<file path="config.mk">
export PLATFORM = asap7
export DESIGN_NAME = sdram_arbiter
export DESIGN_NICKNAME = d
export VERILOG_FILES = /design/src/rtl/sdram_arbiter.sv
export SDC_FILE = /design/constraint.sdc
export NUM_CORES = 1
export LEC_CHECK = 0
export BUFFER_PORTS_ARGS = -buffer_cell BUFx4_ASAP7_75t_R
export CORE_UTILIZATION = 34
export CORNER = BC
export DETAILED_ROUTE_END_ITERATION = 8
export MAX_ROUTING_LAYER = M5
export PLACE_DENSITY_LB_ADDON = 0.12
export SYNTH_ARGS = -nofsm -noshare
export SYNTH_HDL_FRONTEND = slang
export SYNTH_SLANG_ARGS = --single-unit
</file>
<file path="constraint.sdc">
# times in ps, capacitances in fF
create_clock -name clk -period 442 [get_ports clk]
set_clock_uncertainty 5 [all_clocks]
set_input_delay 22.1 -clock clk [delete_from_list [all_inputs] [get_ports clk]]
set_output_delay 22.1 -clock clk [all_outputs]
set_load 0.5 [all_outputs]
</file>
<file path="src/rtl/sdram_arbiter.sv">
`default_nettype none
// ============================================================================
//  Module   : sdram_arbiter
//  Purpose  : N-channel request arbiter in front of the sdramburst controller.
//             Holds one grant for a whole burst, muxes the winner's request
//             fields onto the controller port and steers the data strobe back
//             to the winner only. Optional strict-priority channel, then
//             round-robin or fixed-priority among the remaining channels.
//  Revision : 1.0  initial release
// ============================================================================
module sdram_arbiter #(
  parameter int                NUM_CH  = 4,
  parameter int                ADDR_W  = 32,
  parameter int                DATA_W  = 16,
  parameter int                BLEN_W  = 2,
  parameter int                PRIO_EN = 1,
  parameter int                PRIO_CH = 0,
  parameter int                RR_MODE = 1,
  parameter logic [NUM_CH-1:0] RO_MASK = '0
) (
  input  logic                     clk,
  input  logic                     reset,
  input  logic [NUM_CH-1:0]        ch_rw_req,
  input  logic [NUM_CH-1:0]        ch_rw,
  input  logic [NUM_CH*ADDR_W-1:0] ch_address,
  input  logic [NUM_CH*DATA_W-1:0] ch_write_data,
  input  logic [NUM_CH*BLEN_W-1:0] ch_burst_len,
  output logic [DATA_W-1:0]        ch_read_data,
  output logic [NUM_CH-1:0]        ch_bursting,
  output logic [NUM_CH-1:0]        grant,
  output logic                     sd_rw_req,
  output logic                     sd_rw,
  output logic [ADDR_W-1:0]        sd_address,
  output logic [DATA_W-1:0]        sd_write_data,
  output logic [BLEN_W-1:0]        sd_burst_len,
  input  logic [DATA_W-1:0]        sd_read_data,
  input  logic                     sd_bursting
);

  localparam int PTR_W = (NUM_CH > 1) ? $clog2(NUM_CH) : 1;

  typedef enum logic [1:0] {
    S_IDLE  = 2'd0,
    S_REQ   = 2'd1,
    S_BURST = 2'd2
  } state_t;

  state_t             state_q, state_d;
  logic [NUM_CH-1:0]  grant_q, grant_d;
  logic               sd_rw_req_q, sd_rw_req_d;
  logic [PTR_W-1:0]   rr_ptr_q, rr_ptr_d;

  logic               win_valid;
  logic               win_prio;
  logic [PTR_W-1:0]   win_idx;
  logic [PTR_W-1:0]   cand;
  int                 rr_sum;
  logic [NUM_CH-1:0]  win_onehot;
  logic               req_g;

  // Request level of the currently granted channel (0 when nothing granted).
  assign req_g = |(ch_rw_req & grant_q);

  // Winner selection: strict priority channel first, then round-robin or lowest index.
  always_comb begin
    win_valid = 1'b0;
    win_prio  = 1'b0;
    win_idx   = '0;
    cand      = '0;
    rr_sum    = 0;
    if ((PRIO_EN != 0) && ch_rw_req[PRIO_CH]) begin
      win_valid = 1'b1;
      win_prio  = 1'b1;
      win_idx   = PTR_W'(PRIO_CH);
    end else if (RR_MODE != 0) begin
      // Search upward from the channel after the last non-priority winner, wrapping.
      for (int k = 1; k <= NUM_CH; k++) begin
        rr_sum = int'(rr_ptr_q) + k;
        cand   = PTR_W'(rr_sum % NUM_CH);
        if (!win_valid && ch_rw_req[cand] &&
            !((PRIO_EN != 0) && (cand == PTR_W'(PRIO_CH)))) begin
          win_valid = 1'b1;
          win_idx   = cand;
        end
      end
    end else begin
      // Descending scan so the lowest requesting index is the last one written.
      for (int i = NUM_CH - 1; i >= 0; i--) begin
        if (ch_rw_req[i]) begin
          win_valid = 1'b1;
          win_idx   = PTR_W'(i);
        end
      end
    end
    win_onehot = {{(NUM_CH-1){1'b0}}, 1'b1} << win_idx;
  end

  // State, grant, request and round-robin pointer registers.
  always_ff @(posedge clk) begin
    if (reset) begin
      state_q     <= S_IDLE;
      grant_q     <= '0;
      sd_rw_req_q <= 1'b0;
      rr_ptr_q    <= PTR_W'(NUM_CH - 1);
    end else begin
      state_q     <= state_d;
      grant_q     <= grant_d;
      sd_rw_req_q <= sd_rw_req_d;
      rr_ptr_q    <= rr_ptr_d;
    end
  end

  // Next-state logic: grant is only ever loaded in IDLE and held through REQ/BURST.
  always_comb begin
    state_d     = state_q;
    grant_d     = grant_q;
    sd_rw_req_d = sd_rw_req_q;
    rr_ptr_d    = rr_ptr_q;
    case (state_q)
      S_IDLE: begin
        grant_d     = '0;
        sd_rw_req_d = 1'b0;
        if (win_valid) begin
          grant_d     = win_onehot;
          sd_rw_req_d = 1'b1;
          state_d     = S_REQ;
          if (!win_prio) begin
            rr_ptr_d = win_idx;
          end
        end
      end
      S_REQ: begin
        sd_rw_req_d = req_g;
        if (sd_bursting) begin
          state_d = S_BURST;
        end else if (!req_g) begin
          // Requester withdrew before the controller started the burst.
          state_d     = S_IDLE;
          grant_d     = '0;
          sd_rw_req_d = 1'b0;
        end
      end
      S_BURST: begin
        sd_rw_req_d = req_g;
        if (!sd_bursting) begin
          state_d     = S_IDLE;
          grant_d     = '0;
          sd_rw_req_d = 1'b0;
        end
      end
      default: begin
        state_d     = S_IDLE;
        grant_d     = '0;
        sd_rw_req_d = 1'b0;
      end
    endcase
  end

  // AND-OR mux of the granted channel's fields; all zero when grant is zero.
  always_comb begin
    sd_address    = '0;
    sd_write_data = '0;
    sd_burst_len  = '0;
    for (int i = 0; i < NUM_CH; i++) begin
      if (grant_q[i]) begin
        sd_address    = sd_address    | ch_address[i*ADDR_W +: ADDR_W];
        sd_write_data = sd_write_data | ch_write_data[i*DATA_W +: DATA_W];
        sd_burst_len  = sd_burst_len  | ch_burst_len[i*BLEN_W +: BLEN_W];
      end
    end
  end

  assign sd_rw        = |(grant_q & ch_rw & ~RO_MASK);
  assign sd_rw_req    = sd_rw_req_q;
  assign grant        = grant_q;
  assign ch_bursting  = {NUM_CH{sd_bursting}} & grant_q;
  assign ch_read_data = sd_read_data;

endmodule
`default_nettype wire

</file>
==> results.txt, run 1 <==
Run status: finished clean
Combinational Power Share: 71.9%
WP data arrival: 204 ps
RSZ-0062 raised after global routing: no
Crit start category: register
Final HPWL DP: 1.17 mm
Fraction of the cycle the final worst path needs: 52.2%
Syn-to-layout area delta: 107%
Post-Syn Nets: 434
Async S/R FF share, synth: 0%
Power Density: 4110 nW/um^2
Vias: 3678
M3 wire len: 531 um
Syn Inst Count: 207
Setup TNS: 0 ps
Syn_area_per_cell: 0.121 um^2
Gpl congestion: 0.634
Adder-cell share of the synthesized area: 0.523%
Row count: 31
Global-route wire length before repair: 1.95 mm
Initial Utilization: 35.2%
Synth warnings: 1
DR iter-0 viols: 155
Clock share of power: 10.9%
Fin. max-slew vios: 0
Critical Path End: sd_address[25]
Crit-path cells: INVx2 > AO22x1 > AO221x1 > BUFx4
N_diodes: 0
Sequential fraction of the synthesis area: 10.5%
Wl on M2: 384 um
Worst min-delay path class: in -> reg
Kind of critical path: reg -> out
Area share of xor/xnor cells in the synthesized design: 0%
Compound-Gate Fraction of Synth Area: 66.8%
Power Internal: 159 uW
CP endpoint kind: output pin
Die Height: 10.6 um
Placed insts: 500
Post-synthesis simple-gate area fraction: 8.07%
Vias in the first global route: 3494
Worst path slowest cell: INVx2
CP startpoint: grant[3]
Finished Layout Cells: 505
Sw frac: 25.4%
Clk buf depth: 2
Wire per inst: 2.75 um
Remaining routing DRC violations: 0
TritonCTS clock tree: built
Max incr delay on CP: 40 ps
Min cycle time layout: 231 ps
Data required time of the critical path: 415 ps
FF+latch count, synth: 9
Crit Reg-Reg Startpoint: grant[3]
Port bufs: 270
Core Area: 71.4 um^2
Share of the synthesized area in the top cell type: 30.8%
Clock Latency Late Sink: 29 ps
DR pass1 iterations: 5
Fin nets: 671
CTS buffer count: 3
Hold Fails Final Rpt: 0
Most frequent cells after synthesis: AO221x1 (53), AO22x1 (53), BUFx2 (37)
Sink Count: 9
Critical-path maximum fanout: 55
IO Count: 303
Layout cell share with drive strength beyond 1: 68.4%
Die Span X: 10.6 um
Worst reg2reg path depth: 5
RR Endpoint: grant[0]
Most used DFF post-synth: DFFHQNx1
Top Layer Used: M5
GRT overflow: 0
DRT antenna net count: 0
Mapped cell area: 25.1 um^2
Main area contributors after synthesis: AO221x1 (31%), AO22x1 (28%), BUFx2 (11%), DFFHQNx1 (10%), OA21x2 (3.7%)
Post-synth top area cell: AO221x1
Root Buffer: BUFx2
Largest net degree at the start of global routing: 56
Hold Crit Start: reset
Max_cap viols: 0
Library cells used by synthesis: 27
Least-Margin Pin Slew: 133 ps
Seq pwr share: 17.2%
WL final: 1.39 mm
Sw Pwr: 54.3 uW
Leakage power: 33.5 nW
GRT Total Usage: 18.4%
F_max: 4.33 GHz
Post-CTS sizing: 0
Die ar.: 112 um^2
FILL cells: 390
Worst vdd ir: 0.00120 V
Post-place setup slack: 237 ps
Slew headroom: 58.3%
Setup bufs post-CTS: 0
Main combinational cell family by area after synthesis: compound AO/OA/AOI/OAI gates
R2R Setup Slk: 231 ps
Setup ws final: 211 ps
Clk pin slew, worst setup/hold paths: 14 ps
Drt via density: 7.28
M4 WL: 287 um
Power Total: 214 uW
Htree depth: 1
Final setup fails: 0
Post-CTS Hold Buffers: 1
-- stage by stage --
step           util, %  cell area, um^2  hold WS, ps
4_1_cts           72.7             51.9         10.5
3_3_place_gp      72.2             51.6         31.7
6_report          72.7             51.9         10.7
3_5_place_dp      72.2             51.6         32.3
2_1_floorplan        -             25.1         11.8
5_1_grt           72.7             51.9         10.2
-- cells in the final DEF, fill, tap and decap left out, drive strengths merged --
master and n:
AOI21 3, NAND2 1, DFFHQN 9, OR3 2, OA31 1, AND3 5, OA21 9, AO221 54
BUF 275, AND2 6, AO22 53, OR4 2, NAND3 1, OAI21 1, AO21 1, NOR2 2
MAJ 1, INV 13, OR2 1, AND4 1, OA211 2
-- worst min-delay path by stage --
stage,endpoint,cells after the start
global route,state_q[0],3
finish,state_q[0],3
floorplan,grant[2],1
global placement,state_q[0],2
detailed placement,grant[2],2
CTS,state_q[0],3
-- power groups by stage --
stage / Combinational [mW] / Clock, mW / Sequential (mW)
after floorplan: 0.0542 / 0 / 0.0361
after global placement: 0.153 / 0 / 0.0377
after detailed placement: 0.153 / 0 / 0.0377
final: 0.154 / 0.0233 / 0.0368
after CTS: 0.154 / 0.0236 / 0.0368
after global routing: 0.159 / 0.0249 / 0.0369
-- logic make-up after synthesis --
| group | Yosys count |
|---|---|
| compound gates | 124 |
| fa+ha+maj | 1 |
| buf+inv | 52 |
| flops | 9 |
| simple gates | 21 |
-- worst max-delay path: cells and delay by family (launching register included) --
kind / cells / cell delay (ps)
buffers and inverters: 2 / 59
flip-flops: 1 / 39
AO/OA/AOI/OAI: 2 / 59
-- registers in the layout (all words and copies together) (netlist names) --
| signal | flops |
|---|---|
| state_q | 2 |
| rr_ptr_q | 2 |
| sd_rw_req | 1 |
| grant | 4 |
-- cell type report --
| type | instances | area, um^2 | area share (%) |
|---|---|---|---|
| clock buffers | 4 | 0.292 | 0.561 |
| multi-input cells | 146 | 18.9 | 36.4 |
| repair buffers | 271 | 27.6 | 53.2 |
| well taps | 62 | 1.81 | 3.48 |
| inverters | 13 | 0.656 | 1.26 |
| flip-flops and latches | 9 | 2.62 | 5.05 |
-- routing by layer --
layer / GRT usage, % / vias up
M7: - / -
M6: - / 0
M5: 9.36 / 0
M4: 9.40 / 174
M3: 24.2 / 447
M2: 27.7 / 1714
M1: - / 1343
(Power assumes the default switching activity.)
==> run 2, diff against run 1 <==
Settings changed: CORE_UTILIZATION 34 to 32.
Clock period 442 ps to 230 ps, I/O delays scaled along.
==> results.txt, run 2 (same netlist as run 1, synthesis figures left out) <==
Run status: finished clean
Max_cap viols: 0 (unchanged)
Most common cell after layout, fill and taps aside: BUFx4
Clock Latency Late Sink: 29 ps (about the same)
DRT antenna net count: 0 (unchanged)
Placed insts: 508 (+1.6%)
Leakage power: 34.3 nW (+2.4%)
Largest register FFs: 4 (unchanged)
F_max: 4.76 GHz
Initial Utilization: 33.0% (-2.1 points)
Finished Layout Cells: 513 (+1.6%)
Die Span X: 10.9 um (+2.5%)
Die ar.: 118 um^2 (+5.0%)
Setup bufs post-CTS: 0 (unchanged)
Syn-to-layout area delta: 110%
Kind of critical path: reg -> out
Clk buf depth: 2 (unchanged)
Final HPWL DP: 1.26 mm (+7.8%)
Drt via density: 7.28 (about the same)
GRT overflow: 0 (unchanged)
TritonCTS clock tree: built
Htree depth: 1 (unchanged)
Hold Fails Final Rpt: 0 (unchanged)
Setup TNS: 0 ps (unchanged)
Global-route wire length before repair: 2.11 mm (+8.1%)
Vias in the first global route: 3557 (+1.8%)
Wire per inst: 2.85 um (+3.7%)
Root Buffer: BUFx2
Remaining routing DRC violations: 0 (unchanged)
Post-place setup slack: 57.6 ps (-179 ps)
Final instance area: 52.7 um^2 (+1.5%)
Power Total: 413 uW (+93%)
Crit start category: register
Critical-path maximum fanout: 29 (-47%)
Setup ws final: 19.8 ps (-191 ps)
Row count: 32 (+3.2%)
Final setup fails: 0 (unchanged)
Fin. max-slew vios: 0 (unchanged)
FILL cells: 416 (+6.7%)
Slew headroom: 79.4% (+21 points)
Post-CTS Hold Buffers: 1 (unchanged)
Data required time of the critical path: 214 ps (-201 ps)
Cell area after placement: 52.3 um^2 (+1.5%)
WL final: 1.46 mm (+5.3%)
RSZ-0062 raised after global routing: no
Fraction of the cycle the final worst path needs: 91.4%
Post-CTS sizing: 0 (unchanged)
CTS buffer count: 3 (unchanged)
N_diodes: 0 (unchanged)
Worst vdd ir: 0.00248 V (+110%)
Layout cell share with drive strength beyond 1: 68.8% (+0.42 points)
Most frequent cells in the layout: BUFx4 (270), AO22x1 (53), AO221x1 (53), OA21x2 (9), DFFHQNx1 (9)
Fin nets: 677 (+0.89%)
CP endpoint kind: output pin
Min cycle time layout: 210 ps
Worst hold slack: 1.17 ps (-9.54 ps)
Die Height: 10.9 um (+2.5%)
Largest net degree at the start of global routing: 51 (-8.9%)
GRT Total Usage: 18.7% (+0.22 points)
Least-Margin Pin Slew: 66.0 ps (-67.5 ps)
Gpl congestion: 0.663 (+4.6%)
WP data arrival: 194 ps (-10 ps)
Power Density: 7840 nW/um^2 (+91%)
Sink Count: 9 (unchanged)
DR iter-0 viols: 154 (-0.65%)
Clk pin slew, worst setup/hold paths: 13 ps (about the same)
Final Util: 69.3% (-3.4 points)
IO Count: 303 (unchanged)
Worst min-delay path class: in -> reg
Core Area: 76.0 um^2 (+6.5%)
Port bufs: 270 (unchanged)
Vias: 3737 (+1.6%)
DR pass1 iterations: 4 (-1)
[run 2: final timing paths]
check | from | cells past startpoint | to | slack [ps]
worst min-delay path | reset | 3 | grant[2] | 1
worst max register to register | grant[1] | 5 | grant[0] | 59
worst max-delay path | grant[1] | 5 | sd_address[14] | 20
worst min register to register | rr_ptr_q[1] | 2 | rr_ptr_q[1] | 49
[run 2: power by group]
part | switching [mW] | total [mW] | internal, mW
clock | 0.0213 | 0.0443 | 0.0230
sequential | 0.00525 | 0.0706 | 0.0654
combinational | 0.0783 | 0.298 | 0.220
[run 2: area by class of cell]
cell class / count / area (um^2) / area share [%]
Multi-Input combinational cell: 146 / 18.9 / 35.9
Inverter: 13 / 0.656 / 1.25
Tap cell: 64 / 1.87 / 3.54
Timing Repair Buffer: 277 / 28.3 / 53.8
Sequential cell: 9 / 2.62 / 4.98
Clock buffer: 4 / 0.292 / 0.553
[run 2: worst max-delay path, stage by stage (launching register included)]
cell and delay, ps:
DFFHQNx1 39, INVx2 23, BUFx6f 29, AO22x1 23, AO221x1 21, BUFx4 18
[run 2: metal layers]
layer | wire length (um) | share of wire [%] | global-route usage, %
M2 | 413 | 28 | 27.5
M3 | 532 | 36 | 23.0
M4 | 302 | 21 | 10.2
M5 | 214 | 15 | 11.2
M6 | 0 | 0 | -
M7 | 0 | 0 | -
==> run 3, diff against run 2 <==
Settings changed: GPL_ROUTABILITY_DRIVEN from default to 0, MAX_ROUTING_LAYER M5 to default, PLACE_DENSITY from default to 0.86, PLACE_DENSITY_LB_ADDON 0.12 to default.
==> results.txt, run 3 (same netlist as run 1, synthesis figures left out) <==
Run status: finished clean
Kind of critical path: reg -> out
Final setup fails: 0 (unchanged)
Fin. max-slew vios: 0 (unchanged)
DR iter-0 viols: 189 (+23%)
DRT antenna net count: 0 (unchanged)
WP data arrival: 201 ps (+8 ps)
CTS buffer count: 3 (unchanged)
Power Density: 7860 nW/um^2 (+0.28%)
Leakage power: 34.2 nW (-0.22%)
Post-CTS sizing: 0 (unchanged)
Worst vdd ir: 0.00180 V (-27%)
Worst min-delay path class: in -> reg
Data required time of the critical path: 214 ps (about the same)
Vias in the first global route: 3627 (+2.0%)
Crit start category: register
Fraction of the cycle the final worst path needs: 94.8% (+3.3 points)
Setup TNS: 0 ps (unchanged)
Largest register FFs: 4 (unchanged)
DR pass1 iterations: 5 (+1)
Least-Margin Pin Slew: 70.6 ps (+4.61 ps)
Fin nets: 675 (-0.30%)
Die Height: 10.9 um (unchanged)
Port bufs: 270 (unchanged)
F_max: 4.59 GHz (-3.5%)
Global-route wire length before repair: 2.08 mm (-1.3%)
Max_cap viols: 0 (unchanged)
N_diodes: 0 (unchanged)
Htree depth: 1 (unchanged)
CP startpoint: grant[3]
TritonCTS clock tree: built
Syn-to-layout area delta: 109%
Layout cell share with drive strength beyond 1: 68.7% (-0.14 points)
Wire per inst: 2.84 um (-0.57%)
Final HPWL DP: 1.22 mm (-3.0%)
Clock Latency Late Sink: 28 ps (about the same)
Vias: 3865 (+3.4%)
CP endpoint kind: output pin
Largest net degree at the start of global routing: 41 (-20%)
Root Buffer: BUFx2
Hold Crit Start: reset
Critical-path maximum fanout: 36 (+24%)
Row count: 32 (unchanged)
Remaining routing DRC violations: 0 (unchanged)
Post-place setup slack: 53.8 ps (-3.77 ps)
Slew headroom: 77.9% (-1.4 points)
GRT Total Usage: 14.0% (-4.7 points)
IO Count: 303 (unchanged)
Setup ws final: 12.1 ps (-7.70 ps)
Initial Utilization: 33.0% (unchanged)
Cell area after placement: 52.2 um^2 (-0.22%)
Final instance area: 52.6 um^2 (-0.22%)
Drt via density: 7.56 (+3.8%)
Die Span X: 10.9 um (unchanged)
Most frequent cells in the layout: BUFx4 (270), AO22x1 (53), AO221x1 (53), OA21x2 (9), DFFHQNx1 (9)
Crit Reg-Reg Startpoint: grant[1]
Sink Count: 9 (unchanged)
FILL cells: 421 (+1.2%)
Core Area: 76.0 um^2 (unchanged)
Die ar.: 118 um^2 (unchanged)
Min cycle time layout: 218 ps (+7.70 ps)
Hold Fails Final Rpt: 0 (unchanged)
GRT overflow: 0 (unchanged)
Clk pin slew, worst setup/hold paths: 13 ps (about the same)
RSZ-0062 raised after global routing: no
WL final: 1.45 mm (-0.96%)
Most common cell after layout, fill and taps aside: BUFx4
Clk buf depth: 2 (unchanged)
run 3: cell types whose count changed in the layout (fill, tap and decap cells not counted), sizes merged:
cell | before | now
BUF | 281 | 279
run 3: worst paths after layout:
kind,slack [ps],cells after the start,end
worst max-delay path,12,5,sd_address[19]
worst min-delay path,1,3,grant[2]
worst max register to register,58,5,grant[3]
worst min register to register,49,2,rr_ptr_q[1]
run 3: critical path: stages, from the launching register on:
cell	delay (ps)
DFFHQNx1	39
INVx2	20
BUFx6f	27
AO22x1	27
AO221x1	24
BUFx4	19
run 3: per-stage QoR:
stage          utilization [%]  power (mW)  hold WS [ps]  instances
2_1_floorplan                -       0.174          1.23        207
3_3_place_gp              68.7       0.369          18.0        506
3_5_place_dp              68.7       0.371          18.0        506
4_1_cts                   69.1       0.414         0.925        511
5_1_grt                   69.1       0.426          1.13        511
6_report                  69.1       0.413          1.28        511
run 3: timing repair:
action                                  CTS  global route
hold buffers                              1             0
endpoints found under the setup margin    0             0
hold endpoints to repair                  2             0
setup buffers                             0             0
run 3: area by class of cell:
cell class	instances	area [um^2]	area share, %
repair buffers	275	28.2	53.7
flip-flops and latches	9	2.62	4.99
clock buffers	4	0.292	0.555
well taps	64	1.87	3.55
multi-input cells	146	18.9	36.0
inverters	13	0.656	1.25
run 3: layer usage:
layer	vias to the layer above	part of all wire (%)	global-route usage [%]	wire [um]
M3	516	38	22.9	549
M2	1805	29	25.6	414
M4	189	21	12.0	309
M6	0	0	0.108	0
M1	1351	-	-	-
M5	4	12	9.48	176
M7	-	0	0	0
run 3: power breakdown:
group	leakage, nW	switching [mW]	internal, mW
sequential	1.40	0.00517	0.0654
clock	0.174	0.0205	0.0230
combinational	32.7	0.0801	0.219
total	34.2	0.106	0.308
